--- src/rtl/pulse_swallow_ctrl_pkg.sv ---
// ---------------------------------------------------------------------------
// psc_pkg -- shared definitions for the pulse-swallow divider controller.
//
// Contents:
//   CNT_W_DEFAULT : default width of the P (program) and S (swallow) counts
//   psc_state_t   : controller state (IDLE = no configuration held,
//                   RUN = counting prescaler cycles)
// ---------------------------------------------------------------------------
package psc_pkg;

    localparam int CNT_W_DEFAULT = 8;

    typedef enum logic [1:0] {
        IDLE = 2'b00,
        RUN  = 2'b01
    } psc_state_t;

endpackage : psc_pkg

--- src/rtl/pulse_swallow_ctrl_if.sv ---
// ---------------------------------------------------------------------------
// pulse_swallow_ctrl_if -- configuration handshake bus for pulse_swallow_ctrl.
//
// Signals:
//   p_val     : program count P (prescaler cycles per output period)
//   s_val     : swallow count S (cycles per period at modulus M+1)
//   cfg_valid : P/S pair offered by the master
//   cfg_ready : controller accepts the pair this cycle
// Modports:
//   master : the configuring agent (drives P/S/valid)
//   slave  : the controller (drives ready)
// ---------------------------------------------------------------------------
interface pulse_swallow_ctrl_if
    import psc_pkg::*;
#(
    parameter int CNT_W = CNT_W_DEFAULT
);

    logic [CNT_W-1:0] p_val;
    logic [CNT_W-1:0] s_val;
    logic             cfg_valid;
    logic             cfg_ready;

    modport master (
        output p_val,
        output s_val,
        output cfg_valid,
        input  cfg_ready
    );

    modport slave (
        input  p_val,
        input  s_val,
        input  cfg_valid,
        output cfg_ready
    );

endinterface : pulse_swallow_ctrl_if

--- src/rtl/pulse_swallow_ctrl_counter.sv ---
// ---------------------------------------------------------------------------
// mod_counter -- loadable wrap-at-limit counter.
//
// Ports:
//   clk        : clock, rising edge
//   rst        : asynchronous active-low reset (count -> 0)
//   en         : advance the count this cycle
//   load       : load load_val this cycle (wins over en)
//   load_val   : value loaded on load
//   last       : terminal value; the count wraps from last to 0
//   count_next : value the count takes at the next edge (lets the parent
//                register its outputs from next-state without extra latency)
//   tc         : terminal count, high while the count equals last
// ---------------------------------------------------------------------------
module mod_counter #(
    parameter int W = 8
) (
    input  logic         clk,
    input  logic         rst,
    input  logic         en,
    input  logic         load,
    input  logic [W-1:0] load_val,
    input  logic [W-1:0] last,
    output logic [W-1:0] count_next,
    output logic         tc
);

    logic [W-1:0] count_reg;

    assign tc = (count_reg == last);

    always_comb begin
        count_next = count_reg;
        if (load) begin
            count_next = load_val;
        end else if (en) begin
            count_next = tc ? '0 : count_reg + 1'b1;
        end
    end

    always_ff @(posedge clk or negedge rst) begin
        if (!rst) begin
            count_reg <= '0;
        end else begin
            count_reg <= count_next;
        end
    end

endmodule : mod_counter

--- src/rtl/pulse_swallow_ctrl.sv ---
// ---------------------------------------------------------------------------
// pulse_swallow_ctrl -- dual-modulus prescaler control for a pulse-swallow
// divider. Each output period lasts P prescaler cycles; during the first S
// of them mc requests divide-by-(M+1), afterwards divide-by-M. div_out
// pulses on the last cycle of every period.
//
// Ports:
//   clk     : prescaler output clock, rising edge
//   rst     : asynchronous active-low reset
//   cfg     : configuration handshake (slave side of pulse_swallow_ctrl_if)
//   mc      : modulus control, 1 = divide by M+1, 0 = divide by M
//   div_out : one-cycle pulse at the end of each output period
//   cfg_err : sticky, set when an illegal P/S pair (P < 2 or S >= P) is
//             transferred; cleared only by reset
//
// Build option:
//   PSC_RETIME_EN : adds one register stage on mc and div_out (one cycle of
//                   extra latency, reset value 0). cfg_ready is unaffected.
// ---------------------------------------------------------------------------
module pulse_swallow_ctrl
    import psc_pkg::*;
#(
    parameter int CNT_W = CNT_W_DEFAULT
) (
    input  logic                  clk,
    input  logic                  rst,
    pulse_swallow_ctrl_if.slave   cfg,
    output logic                  mc,
    output logic                  div_out,
    output logic                  cfg_err
);

    localparam logic [CNT_W-1:0] ONE = CNT_W'(1);
    localparam logic [CNT_W-1:0] TWO = CNT_W'(2);

    psc_state_t       state_reg, state_next;
    logic [CNT_W-1:0] p_reg, p_next;
    logic [CNT_W-1:0] s_reg, s_next;
    logic             err_reg, err_next;
    logic             mc_reg, mc_next;
    logic             div_reg, div_next;

    logic [CNT_W-1:0] cnt_next;
    logic             cnt_tc;
    logic             cfg_ready_int;
    logic             xfer;
    logic             legal;
    logic             load;

    // Ready in IDLE, or on the last cycle of a running period so a new pair
    // always starts on a period boundary. In IDLE p_reg is 0, so the counter
    // limit is all-ones and tc cannot fire spuriously.
    assign cfg_ready_int = (state_reg == IDLE) || ((state_reg == RUN) && cnt_tc);
    assign cfg.cfg_ready = cfg_ready_int;

    assign xfer  = cfg.cfg_valid && cfg_ready_int;
    assign legal = (cfg.p_val >= TWO) && (cfg.s_val < cfg.p_val);
    assign load  = xfer && legal;

    mod_counter #(
        .W (CNT_W)
    ) u_counter (
        .clk        (clk),
        .rst        (rst),
        .en         (state_reg == RUN),
        .load       (load),
        .load_val   ('0),
        .last       (p_reg - ONE),
        .count_next (cnt_next),
        .tc         (cnt_tc)
    );

    always_comb begin
        state_next = state_reg;
        p_next     = p_reg;
        s_next     = s_reg;
        err_next   = err_reg || (xfer && !legal);
        if (load) begin
            state_next = RUN;
            p_next     = cfg.p_val;
            s_next     = cfg.s_val;
        end
        // Outputs are produced from the next count/config so they line up
        // with the counter value of the cycle they describe.
        mc_next  = (state_next == RUN) && (cnt_next < s_next);
        div_next = (state_next == RUN) && (cnt_next == p_next - ONE);
    end

    always_ff @(posedge clk or negedge rst) begin
        if (!rst) begin
            state_reg <= IDLE;
            p_reg     <= '0;
            s_reg     <= '0;
            err_reg   <= 1'b0;
            mc_reg    <= 1'b0;
            div_reg   <= 1'b0;
        end else begin
            state_reg <= state_next;
            p_reg     <= p_next;
            s_reg     <= s_next;
            err_reg   <= err_next;
            mc_reg    <= mc_next;
            div_reg   <= div_next;
        end
    end

    assign cfg_err = err_reg;

`ifdef PSC_RETIME_EN
    logic mc_dly_reg;
    logic div_dly_reg;

    always_ff @(posedge clk or negedge rst) begin
        if (!rst) begin
            mc_dly_reg  <= 1'b0;
            div_dly_reg <= 1'b0;
        end else begin
            mc_dly_reg  <= mc_reg;
            div_dly_reg <= div_reg;
        end
    end

    assign mc      = mc_dly_reg;
    assign div_out = div_dly_reg;
`else
    assign mc      = mc_reg;
    assign div_out = div_reg;
`endif

endmodule : pulse_swallow_ctrl
--- src/flat_wrapper.sv ---
// flat-port wrapper written by rule: the top's interface ports become plain ports
module pulse_swallow_ctrl_flat import psc_pkg::*;
#(
    parameter int CNT_W = CNT_W_DEFAULT
)
  (clk, rst, mc, div_out, cfg_err, cfg_p_val, cfg_s_val, cfg_cfg_valid, cfg_cfg_ready);
  pulse_swallow_ctrl_if #(.CNT_W(CNT_W)) cfg_i ();
  input  logic clk;
  input  logic rst;
  output logic mc;
  output logic div_out;
  output logic cfg_err;
  input wire logic [$bits(cfg_i.p_val)-1:0] cfg_p_val;
  input wire logic [$bits(cfg_i.s_val)-1:0] cfg_s_val;
  input wire logic [$bits(cfg_i.cfg_valid)-1:0] cfg_cfg_valid;
  output wire logic [$bits(cfg_i.cfg_ready)-1:0] cfg_cfg_ready;
  assign cfg_i.p_val = cfg_p_val;
  assign cfg_i.s_val = cfg_s_val;
  assign cfg_i.cfg_valid = cfg_cfg_valid;
  assign cfg_cfg_ready = cfg_i.cfg_ready;
  pulse_swallow_ctrl #(.CNT_W(CNT_W)) u_core (.clk(clk), .rst(rst), .cfg(cfg_i), .mc(mc), .div_out(div_out), .cfg_err(cfg_err));
endmodule
--- config.mk ---
export PLATFORM = ihp-sg13g2
export DESIGN_NAME = pulse_swallow_ctrl_flat
export DESIGN_NICKNAME = d
export VERILOG_FILES = /design/src/rtl/pulse_swallow_ctrl_pkg.sv /design/src/rtl/pulse_swallow_ctrl_if.sv /design/src/rtl/pulse_swallow_ctrl_counter.sv /design/src/rtl/pulse_swallow_ctrl.sv /design/src/flat_wrapper.sv
export SDC_FILE = /design/constraint.sdc
export NUM_CORES = 1
export LEC_CHECK = 0
export BUFFER_PORTS_ARGS = -buffer_cell sg13g2_buf_4
export CORE_ASPECT_RATIO = 0.7
export CORE_MARGIN = 18
export CORE_UTILIZATION = 35
export DETAILED_ROUTE_END_ITERATION = 7
export PLACE_DENSITY_LB_ADDON = 0.1
export SLEW_MARGIN = 10
export SYNTH_ARGS = -nofsm -noshare
export SYNTH_HDL_FRONTEND = slang
export SYNTH_SLANG_ARGS = --single-unit
--- constraint.sdc ---
create_clock -name clk -period 2.1 [get_ports clk]
set_clock_uncertainty 0.05 [all_clocks]
set_input_delay 0.105 -clock clk [delete_from_list [all_inputs] [get_ports clk]]
set_output_delay 0.105 -clock clk [all_outputs]
set_load 0.1 [all_outputs]
**After elaboration in Yosys (flattened, before gate mapping)**

Cells that the tools add are included.

- Add/sub/neg operators: 3
- Eq/ne operators: 4
- $lt $le $gt $ge: 3
- Reductions and logical operators: 11
- Multiplexer cells: 6

Operator list:

| cell | count |
|---|---|
| $mux W8 | 5 |
| $eq A8 B8 Y1 | 2 |
| $lt A8 B8 Y1 | 2 |
| $sub A8 B1 Y8 const B | 2 |
| $add A8 B1 Y8 const B | 1 |
| $ge A8 B2 Y1 const B | 1 |
| $logic_and A1 B1 Y1 | 7 |
| $eq A2 B1 Y1 const B | 2 |
| $logic_not A2 Y1 | 1 |
| $logic_or A1 B1 Y1 | 2 |
| $mux W2 | 1 |
| $logic_not A1 Y1 | 1 |

- Register bits: 29
- Word-level logic and storage cells: 34
- Output and inout port bits: 4
- Input port bits: 19

**Depth between registers and ports, before layout**

Gate-level depths: netlist (run 1).

- Depth after elaboration: 10
- Mapped depth: 15
- Depth with buffers taken out: 11

**Hierarchy**

From an unflattened synthesis (run 1), not the netlist that was laid out.

- Cells, all modules: 248
- Area, all modules: 3752.1 um^2

Modules (own cells, without submodules):

| module | cells each | instances | area each (um^2) | seq. area each (um^2) |
|---|---|---|---|---|
| pulse_swallow_ctrl | 189 | 1 | 2801.4 | 979.8 |
| mod_counter | 59 | 1 | 950.7 | 391.9 |

**Worst setup path before layout (run 1)**

No wires, ideal clock.

- Kind: flip-flop to flip-flop
- Start: register u_core.p_reg[2]
- End: register u_core.div_reg (netlist: u_core.div_out)
- Library setup time: 0.134 ns
- Clock period less this slack: 1.884 ns
- Stages on the path, launching flop included: 14
- Slack: 0.216 ns
- Required time: 1.916 ns
- Buffers on the path: 2
- Arrival time: 1.699 ns
- Cell sequence: dfrbpq_1 -> nor4_2 -> and2_1 -> mux2_1 -> and3_1 -> buf_8 -> a21oi_2 -> inv_4 -> buf_8 -> nand2_2 -> a221oi_1 -> mux2_1 -> mux2_1 -> nor4_2

- Word-level cells in the longest chain between the ends: 10
- Elaborated cells between the ends (all ways): 15
- Classes of those cells: add/sub (2); eq/ne (3); mux (5); reduce/logical (5)

RTL lines:

| element | RTL line | RTL |
|---|---|---|
| start, declared | pulse_swallow_ctrl.sv:37 | `logic [CNT_W-1:0] p_reg, p_next;` |
| start signal, assigned | pulse_swallow_ctrl.sv:99 | `p_reg <= p_next;` |
| $sub A8 B1 Y8 | pulse_swallow_ctrl.sv:68 | `.last (p_reg - ONE),` |
| $eq A8 B8 Y1 | pulse_swallow_ctrl_counter.sv:30 | `assign tc = (count_reg == last);` |
| $logic_and A1 B1 Y1 | pulse_swallow_ctrl.sv:53 | `assign cfg_ready_int = (state_reg == IDLE) \|\| ((state_reg == RUN) && cnt_tc);` |
| $logic_or A1 B1 Y1 | pulse_swallow_ctrl.sv:53 |  |
| $logic_and A1 B1 Y1 | pulse_swallow_ctrl.sv:56 | `assign xfer = cfg.cfg_valid && cfg_ready_int;` |
| $logic_and A1 B1 Y1 | pulse_swallow_ctrl.sv:58 | `assign load = xfer && legal;` |
| $mux W8 | pulse_swallow_ctrl.sv:78 | `if (load) begin` |
| $sub A8 B1 Y8 | pulse_swallow_ctrl.sv:86 | `div_next = (state_next == RUN) && (cnt_next == p_next - ONE);` |
| $eq A8 B8 Y1 | pulse_swallow_ctrl.sv:86 |  |
| $logic_and A1 B1 Y1 (*) | pulse_swallow_ctrl.sv:86 |  |
| net u_core.div_next | pulse_swallow_ctrl.sv:41 | `logic div_reg, div_next;` |
| end signal, assigned | pulse_swallow_ctrl.sv:103 | `div_reg <= div_next;` |
| end, declared | pulse_swallow_ctrl.sv:41 |  |

Mark *: on every way through the listed nets, which the timed path passes. The rest lies on a longest branch.

**Worst setup path after layout (run 1)**

- Start: register u_core.u_counter.count_reg[7]
- End: register u_core.div_reg (netlist: u_core.div_out)

- Elaborated cells between the ends (all ways): 15
- Classes of those cells: add/sub (2); eq/ne (3); mux (5); reduce/logical (5)

RTL lines:

| element | RTL line | RTL |
|---|---|---|
| start, declared | pulse_swallow_ctrl_counter.sv:28 | `logic [W-1:0] count_reg;` |
| start signal, assigned | pulse_swallow_ctrl_counter.sv:45 | `count_reg <= count_next;` |
| branches (longest 5 deep; another with $add A8 B1 Y8) | n/a |  |
| $mux W8 (*) | pulse_swallow_ctrl_counter.sv:34 | `if (load) begin` |
| net u_core.cnt_next[7] | pulse_swallow_ctrl.sv:43 | `logic [CNT_W-1:0] cnt_next;` |
| $eq A8 B8 Y1 (*) | pulse_swallow_ctrl.sv:86 |  |
| $logic_and A1 B1 Y1 (*) | pulse_swallow_ctrl.sv:86 |  |
| net u_core.div_next | pulse_swallow_ctrl.sv:41 |  |

Mark *: on every way through the listed nets, which the timed path passes.

==> results of run 1 <==
==> routing by layer <==
metal	routed length, um	global-route usage	vias up
Metal5	11	0	-
Metal4	130	0	4
Metal3	5269	0.1274	39
Metal2	4355	0.1381	1079
Metal1	-	-	1174
==> cell type report <==
| type | count | share of cell area |
|---|---|---|
| clock buffers | 5 | 0.01552 |
| inverters | 21 | 0.02560 |
| multi-input cells | 229 | 0.5229 |
| flip-flops and latches | 28 | 0.2956 |
| repair buffers | 62 | 0.1404 |
==> worst max-delay path, cell delays in order (launching register included) <==
cell,delay (ns)
dfrbpq_1,0.20
xor2_1,0.12
buf_1,0.10
nor3_2,0.10
mux2_1,0.13
and3_2,0.16
a21oi_2,0.10
inv_4,0.05
buf_8,0.08
a21oi_2,0.06
a221oi_1,0.26
mux2_1,0.22
mux2_1,0.14
nor4_2,0.08
==> worst max-delay path by stage <==
stage | slack [ns] | endpoint | startpoint | cells after the start
floorplan | 0.22 | u_core.div_out$_DFF_PN0_ | u_core.p_reg[2]$_DFF_PN0_ | 13
finish | 0.1 | u_core.div_out$_DFF_PN0_ | u_core.u_counter.count_reg[7]$_DFF_PN0_ | 13
detailed placement | -0.03 | u_core.div_out$_DFF_PN0_ | cfg_s_val[6] | 11
CTS | 0.02 | u_core.div_out$_DFF_PN0_ | u_core.p_reg[1]$_DFF_PN0_ | 11
global placement | -0.1 | u_core.div_out$_DFF_PN0_ | cfg_s_val[6] | 11
global route | -0.04 | u_core.div_out$_DFF_PN0_ | u_core.u_counter.count_reg[5]$_DFF_PN0_ | 12
==> stage by stage <==
stage               instances  cell area, um^2  utilization
finish                    345             4678       0.4182
global route              345             4678       0.4182
CTS                       339             4592       0.4106
detailed placement        334             4520       0.4041
global placement          334             4520       0.4041
floorplan                 290             4090            -
==> synthesized netlist by cell type (10+ instances only) <==
library cell,count
a221oi_1,10
inv_1,20
nor2_1,13
nand3_1,23
nand2b_1,16
o21ai_1,25
dfrbpq_1,28
a21oi_1,16
a21o_1,12
mux2_1,12
nand2_1,26
nor2b_1,10
==> logic make-up (layout without fill, tap and decap cells) <==
logic type,after synthesis,count (layout),synth area share
compound gates,72,72,0.1903
xor+xnor,8,8,0.02840
buf+inv,33,88,0.07232
flops,28,28,0.3354
mux,13,13,0.05812
simple gates,136,136,0.3155
==> power by group through the flow <==
stage	logic, mW	clock network [mW]	registers [mW]
floorplan	0.789	0	1.15
global placement	1.13	0	1.11
detailed placement	1.12	0	1.11
CTS	1.13	0.210	1.10
global route	1.29	0.235	1.12
finish	1.17	0.209	1.11
==> what timing repair did <==
item / 4_1_cts / 5_1_grt
setup buffers: 0 / 6
endpoints found under the setup margin: 0 / 2
gates resized for setup: 0 / 14
==> flow_summary.yaml, run 1 <==
power_and_ir_drop:
  p_leak_nw: 422.8
  netSwitchingFraction: 0.3539
  power.density_nw_per_um2: 532.1
  p_switching_uw: 880.8
  comb_power_share: 0.472
  seqPwrFrac: 0.444
  power.total_mw: 2.489
  pwr-share-clk: 0.084
  p_int_mw: 1.608
  max-vdd-ir-drop_mv: 10.51
worst_setup_path:
  regToRegStartpoint: "u_core.u_counter.count_reg[7]$_DFF_PN0_"
  critPathArrivalTime_ns: 2.02
  reg2reg_to: "u_core.div_out$_DFF_PN0_"
  r2r_slack_ns: 0.1
  start_kind: "flip-flop"
  crit_required_ns: 2.12
  r2r_cells: 13
  path_class: "reg2reg"
  crit_path_end_kind: "flip-flop"
  path_max_fanout: 8
cells_and_area:
  n_antenna_cell: 0
  drive_above_1_share: 0.1623
  multi_input_area_um2: 2446
  ff_latch_area_um2: 1383
  final_cell_mix: "30 x buf_1, 27 x buf_4, 26 x nand2_1, 25 x o21ai_1, 23 x nand3_1"
  fill_cells: 730
  final_common_cell: "buf_1"
  finish.net_count: 366
  area_growth_pct: 14.37
route:
  finalWirelength_mm: 9.766
  vias: 2296
  wl_per_cell_um: 28.31
  via_per_inst: 6.655
  drcViolationCount: 0
  firstDrtPassIters: 4
  ant_nets: 0
  drt_iter0_markers: 73
floorplanning:
  die_area_um2: 20890
  die_h_um: 126.4
  coreArea_um2: 11180
  die_width_um: 165.2
  initial_utilization: 0.3657
  io_pins: 23
  rows: 23
  tapCellCount: 0
job:
  max-cap-violations: 0
placed_design:
  routabilityCongestion: 0.4951
  pre_cts_ws_ns: -0.02583
  post-dp-hpwl_mm: 7.946
  io_buffers: 22
clocking:
  cts_tree: "built"
  clock-root-buffer: "buf_4"
  hold_buffers: 0
  clock_latency_ns: 0.20
  clkTransAtPathRegs_ns: 0.05
  cts_buffer_depth: 2
  clock_sinks: 28
  htree_levels: 2
  cts_buffers: 5
synth:
  synth_area_um2: 4090
  synth_cell_type_count: 34
  yosys_warnings: 1
  synth_ff_type: "dfrbpq_1"
  netlist_instances: 290
  netlist.area_leader.share: 0.3354
  ys_ff_latch: 28
  netlist_top_cells_area: "dfrbpq_1 34%, o21ai_1 5.5%, mux2_1 5.3%"
  syn_nets: 309
  synth_top_area_cell: "dfrbpq_1"
  yosysSeqAreaShare: 0.3354
  avgSynthCellArea_um2: 14.10
sta:
  setup_tns_ns: 0
  fin_crit_ns: 2.000
  worst_slack_ns: 0.09977
  hold_viol_final: 0
  drv_fanout: 0
  period_share: 0.9525
  rsz0062_at_grt: "true"
  tightest_slew_ns: 0.3366
  setup_viol: 0
  drv_slew: 0
  slew_headroom: 0.8658
  clock.fmax_mhz: 499.9
  holdWs_ns: 0.04225
grt:
  grt_pass1_vias: 2454
  antenna_found_initial: 0
  grt-ovfl-total: 0
  grt_pass1_wl_mm: 15.55
  grt_use_total: 0.06628
  grt_max_degree: 9
worst_hold_path:
  hp-class: "in2reg"
  worstHoldStart: "cfg_s_val[7]"
  hold_depth: 3
  hold_path_end: "u_core.s_reg[7]$_DFF_PN0_"
run_status:
  status: "finished, final reports clean"
Note: power is estimated with default switching activity, not from simulation.
==> run 2: changes to the inputs <==
- PLACE_DENSITY_LB_ADDON: 0.1 -> not set
==> run 2 against run 1 <==
Utilization decreased by 0.47 points. Die area unchanged. Total power decreased by 1.2%. Sequential share of layout area rose by 0.22 points. Wire length fell by 4.2%. Critical endpoint unchanged. Largest power group unchanged. Clock-buffer cell count stayed put. Register-to-register slack is essentially flat.
==> flow_summary.yaml, run 2 (same netlist as run 1, synthesis figures left out) <==
run_status:
  status: "finished, final reports clean"
route:
  wl_per_cell_um: 27.27
  drcViolationCount: 0
  metal2_length_mm: 3.860
  metal4_length_um: 345
  ant_nets: 0
  wl_metal3_mm: 5.147
  highest_layer: "Metal4"
  vias: 2299
  firstDrtPassIters: 4
  via_per_inst: 6.703
  finalWirelength_mm: 9.353
  drt_iter0_markers: 85
sta:
  setup_viol: 0
  worst_slack_ns: 0.09819
  clock.fmax_mhz: 499.5
  fin_crit_ns: 2.002
  drv_slew: 0
  tightest_slew_ns: 0.3052
  drv_fanout: 0
  setup_tns_ns: 0
  period_share: 0.9532
  slew_headroom: 0.8783
  holdWs_ns: 0.04433
  hold_viol_final: 0
worst_setup_path:
  regToRegStartpoint: "u_core.u_counter.count_reg[7]$_DFF_PN0_"
  critPathArrivalTime_ns: 2.02
  crit_path_end_kind: "flip-flop"
  start_kind: "flip-flop"
  path_max_fanout: 6
  crit_required_ns: 2.12
  r2r_cells: 12
  path_class: "reg2reg"
  r2r_slack_ns: 0.1
  reg2reg_to: "u_core.div_out$_DFF_PN0_"
placed_design:
  io_buffers: 22
  post-dp-hpwl_mm: 7.686
  routabilityCongestion: 0.5088
  pre_cts_ws_ns: 0.05343
clocking:
  clkTransAtPathRegs_ns: 0.05
  htree_levels: 2
  clock_latency_ns: 0.20
  clock-root-buffer: "buf_4"
  clock_sinks: 28
  hold_buffers: 0
  cts_tree: "built"
  cts_buffers: 5
  cts_buffer_depth: 2
grt:
  antenna_found_initial: 0
  grt-ovfl-total: 0
  grt_max_degree: 9
  grt_pass1_vias: 2402
  grt_pass1_wl_mm: 14.77
  grt_use_total: 0.06223
job:
  max-cap-violations: 0
cells_and_area:
  final_cell_mix: "32 x buf_1, 29 x buf_4, 26 x nand2_1, 25 x o21ai_1, 25 x dfrbpq_1"
  finish.net_count: 364
  drive_above_1_share: 0.1370
  final_common_cell: "buf_1"
  final_core_util: 0.4135
  n_antenna_cell: 0
  area_growth_pct: 13.09
power_and_ir_drop:
  max-vdd-ir-drop_mv: 6.315
  power.total_mw: 2.459
  p_leak_nw: 430.2
  power.density_nw_per_um2: 531.7
floorplanning:
  die_area_um2: 20890
  die_h_um: 126.4
  initial_utilization: 0.3657
  tapCellCount: 0
  die_width_um: 165.2
  rows: 23
  io_pins: 23
  coreArea_um2: 11180
worst_hold_path:
  worstHoldStart: "cfg_s_val[7]"
  hold_depth: 3
  hp-class: "in2reg"
  hold_path_end: "u_core.s_reg[7]$_DFF_PN0_"
==> run 2: changes by cell type in the layout (fill, tap and decap cells not counted), sizes merged <==
cell / change
buf: -2
==> run 2: worst max-delay path: stages, from the launching register on <==
cell and delay (ns):
dfrbpq_1 0.20, xor2_1 0.12, buf_1 0.10, nor3_2 0.10
mux2_1 0.13, and3_1 0.15, buf_2 0.12, a21oi_1 0.08
or4_1 0.25, xor2_1 0.14, mux2_1 0.19, mux2_1 0.13
nor4_2 0.11
==> run 2: final cells by class <==
| cell class | instances | area (um^2) |
|---|---|---|
| fillers | 709 | 6559 |
| multi-input cells | 229 | 2439 |
| flip-flops and latches | 28 | 1377 |
| repair buffers | 60 | 616.9 |
| inverters | 21 | 119.8 |
| clock buffers | 5 | 72.58 |
==> run 2: timing repair <==
action,in CTS,in global routing
resized for setup,0,8
setup buffers,0,5
setup endpoints to repair,0,1
==> run 2: routing by layer <==
| layer | track usage | vias to the layer above |
|---|---|---|
| Metal1 | - | 1172 |
| Metal2 | 0.1224 | 1065 |
| Metal3 | 0.1248 | 62 |
| Metal4 | 0.0006567 | 0 |
| Metal5 | 0 | - |
==> run 2: how the worst max path moves through the flow <==
stage	to	from	cells past startpoint
after global routing	u_core.div_out$_DFF_PN0_	u_core.u_counter.count_reg[7]$_DFF_PN0_	12
final	u_core.div_out$_DFF_PN0_	u_core.u_counter.count_reg[7]$_DFF_PN0_	12
after global placement	u_core.div_out$_DFF_PN0_	u_core.p_reg[0]$_DFF_PN0_	11
after CTS	u_core.div_out$_DFF_PN0_	u_core.p_reg[2]$_DFF_PN0_	11
after detailed placement	u_core.div_out$_DFF_PN0_	u_core.p_reg[2]$_DFF_PN0_	11
after floorplan	u_core.div_out$_DFF_PN0_	u_core.p_reg[2]$_DFF_PN0_	13
==> run 2: power breakdown <==
group | internal, mW | switching (mW) | total (mW)
combinational | 0.507 | 0.630 | 1.14
clock | 0.0884 | 0.116 | 0.205
sequential | 0.997 | 0.119 | 1.12
total | 1.59 | 0.866 | 2.46
==> run 2: stage by stage <==
step	instances	area (um^2)
after detailed placement	333	4491
after floorplan	290	4090
final	343	4625
after global placement	333	4491
after global routing	343	4625
after CTS	338	4563
==> run 3: changes to the inputs <==
- ABC_AREA: not set -> 1
==> run 3 against run 2 <==
The flow now finishes with violations (negative setup slack). Sequential share of layout area up 2.4 points. Global-route usage down 0.72 points. Via count down 16%. Synthesized area down 16%. Flip-flop and latch count unchanged. Hold slack better by 0.0054 ns. Cell area down 7.6%. Clock power up 9%. Combinational power up 17%. Utilization up 4.2 points. Maximum frequency down 7.4%. Synthesized cell count down 4.1%. Critical path type unchanged. Critical endpoint unchanged.
==> flow_summary.yaml, run 3 <==
run_status:
  status: "finished with violations"
  violations: "negative setup slack"
clocking:
  clock_sinks: 28
  clock-root-buffer: "buf_4"
  cts_buffers: 5
  clkTransAtPathRegs_ns: 0.06
  cts_tree: "built"
  hold_buffers: 0
  clock_latency_ns: 0.20
  cts_buffer_depth: 2
  htree_levels: 2
placed_design:
  place_area_um2: 3972
  io_buffers: 22
  pre_cts_ws_ns: -0.08703
  place_inst: 330
  post-dp-hpwl_mm: 5.853
  routabilityCongestion: 0.5068
cells_and_area:
  finish.net_count: 367
  final_common_cell: "nand2_1"
  n_antenna_cell: 0
  area_growth_pct: 23.75
  final_cells: 349
  final_core_util: 0.4559
  final_cell_mix: "58 x nand2_1, 47 x inv_1, 35 x buf_1, 30 x buf_4, 28 x nor2_1"
  drive_above_1_share: 0.2292
  stdcell_area_um2: 4273
worst_setup_path:
  reg2reg_to: "u_core.div_out$_DFF_PN0_"
  crit_path_end_kind: "flip-flop"
  path_class: "reg2reg"
  r2r_slack_ns: -0.06
  r2r_cells: 22
  crit_required_ns: 2.15
  startpoint: "u_core.p_reg[0]$_DFF_PN0_"
  regToRegStartpoint: "u_core.p_reg[0]$_DFF_PN0_"
  start_kind: "flip-flop"
  critPathArrivalTime_ns: 2.21
  path_max_fanout: 7
  worstSetupEndpoint: "u_core.div_out$_DFF_PN0_"
sta:
  worst_slack_ns: -0.06185
  fin_crit_ns: 2.162
  slew_headroom: 0.9193
  holdWs_ns: 0.04969
  setup_viol: 2
  period_share: 1.029
  rsz0062_at_grt: "true"
  tightest_slew_ns: 0.2023
  hold_viol_final: 0
  drv_slew: 0
  setup_tns_ns: -0.08767
  drv_fanout: 0
  clock.fmax_mhz: 462.6
synth:
  synth_top_area_cell: "dfrbpq_1"
  netlist_top_cells_area: "dfrbpq_1 40%, nand2_1 16%, inv_1 7.9%"
  yosysSeqAreaShare: 0.3973
  netlist.area_leader.share: 0.3973
  netlist_instances: 278
  yosys_warnings: 1
  ys_ff_latch: 28
  synth_ff_type: "dfrbpq_1"
  yosysMostFrequentCell: "nand2_1"
  ys_top_cells_by_count: "75 x nand2_1, 50 x inv_1, 31 x nor2_1"
  syn_nets: 297
  synth_area_um2: 3453
  avgSynthCellArea_um2: 12.42
  synth_cell_type_count: 22
power_and_ir_drop:
  p_leak_nw: 337.7
  power.density_nw_per_um2: 621.8
  power.total_mw: 2.657
  max-vdd-ir-drop_mv: 7.330
floorplanning:
  die_area_um2: 18430
  die_h_um: 119.1
  io_pins: 23
  die_width_um: 154.7
  initial_utilization: 0.3684
  rows: 21
  coreArea_um2: 9373
  tapCellCount: 0
route:
  drt_iter0_markers: 127
  firstDrtPassIters: 4
  vias: 1934
  wl_per_cell_um: 21.13
  via_per_inst: 5.542
  drcViolationCount: 0
  finalWirelength_mm: 7.376
  ant_nets: 0
worst_hold_path:
  hp-class: "in2async"
grt:
  grt_pass1_vias: 2009
  grt_max_degree: 9
  grt-ovfl-total: 0
  grt_pass1_wl_mm: 11.51
  antenna_found_initial: 0
  grt_use_total: 0.05502
job:
  max-cap-violations: 0
## run 3: changes by cell type in the layout (fill, tap and decap cells not counted), sizes merged, moves of 12 or more
| cell | previous run | this run |
|---|---|---|
| nand2 | 27 | 78 |
| inv | 21 | 51 |
| a21o | 12 | 0 |
| o21ai | 25 | 11 |
| nor2 | 13 | 35 |
| mux2 | 13 | 0 |
## run 3: timing repair
action,CTS,global route
cloned,0,0
gates resized for setup,1,33
pin swaps,8,23
setup buffers,4,8
endpoints found under the setup margin,2,2
## run 3: logic make-up (layout without fill, tap and decap cells)
logic type / after synthesis / in the layout / synth area share
flops: 28 / 28 / 0.3973
compound gates: 31 / 31 / 0.08609
simple gates: 152 / 152 / 0.3568
xor+xnor: 12 / 12 / 0.05045
buf+inv: 55 / 126 / 0.1093
## run 3: worst min-delay path by stage
stage	start	slack (ns)	depth (start not counted)	endpoint
4_1_cts	rst	0.04	1	u_core.s_reg[7]$_DFF_PN0_
6_report	rst	0.05	1	u_core.s_reg[7]$_DFF_PN0_
3_5_place_dp	u_core.cfg_err$_DFF_PN0_	0.24	2	u_core.cfg_err$_DFF_PN0_
2_1_floorplan	rst	0.15	0	u_core.cfg_err$_DFF_PN0_
5_1_grt	rst	0.03	1	u_core.s_reg[7]$_DFF_PN0_
3_3_place_gp	u_core.cfg_err$_DFF_PN0_	0.23	2	u_core.cfg_err$_DFF_PN0_
## run 3: final cells by class
class | count | area, um^2
clock buffer | 8 | 94.35
fill | 598 | 5100
inverter | 51 | 284.9
multi-input combinational | 195 | 1804
sequential | 28 | 1375
timing repair buffer | 67 | 714.9
## run 3: layer usage
layer | routed length (um) | share of wire | vias up | track usage
Metal5 | 0 | 0 | - | 0
Metal1 | - | - | 1032 | -
Metal3 | 3880 | 0.53 | 27 | 0.1073
Metal4 | 143 | 0.019 | 0 | 0
Metal2 | 3352 | 0.45 | 875 | 0.1126
## run 3: power by group
part | internal, mW | switching, mW
combinational | 0.525 | 0.803
sequential | 1.03 | 0.0787
clock | 0.104 | 0.118
total | 1.66 | 1.00
## run 3: critical path: stages (launching register included)
cell and delay, ns:
dfrbpq_2 0.20, nor2_2 0.09, nand4_1 0.10, buf_2 0.11
nor2_2 0.09, inv_2 0.05, buf_1 0.07, nand3_1 0.05
nand2_2 0.06, nor2_2 0.07, nand2_2 0.07, nand2_2 0.05
nand3_1 0.12, buf_4 0.13, nand2_2 0.03, o21ai_1 0.08
nor3_2 0.20, nand4_1 0.16, buf_2 0.12, nand2_1 0.04
nand2_1 0.05, nand3_1 0.04, nor2_1 0.04
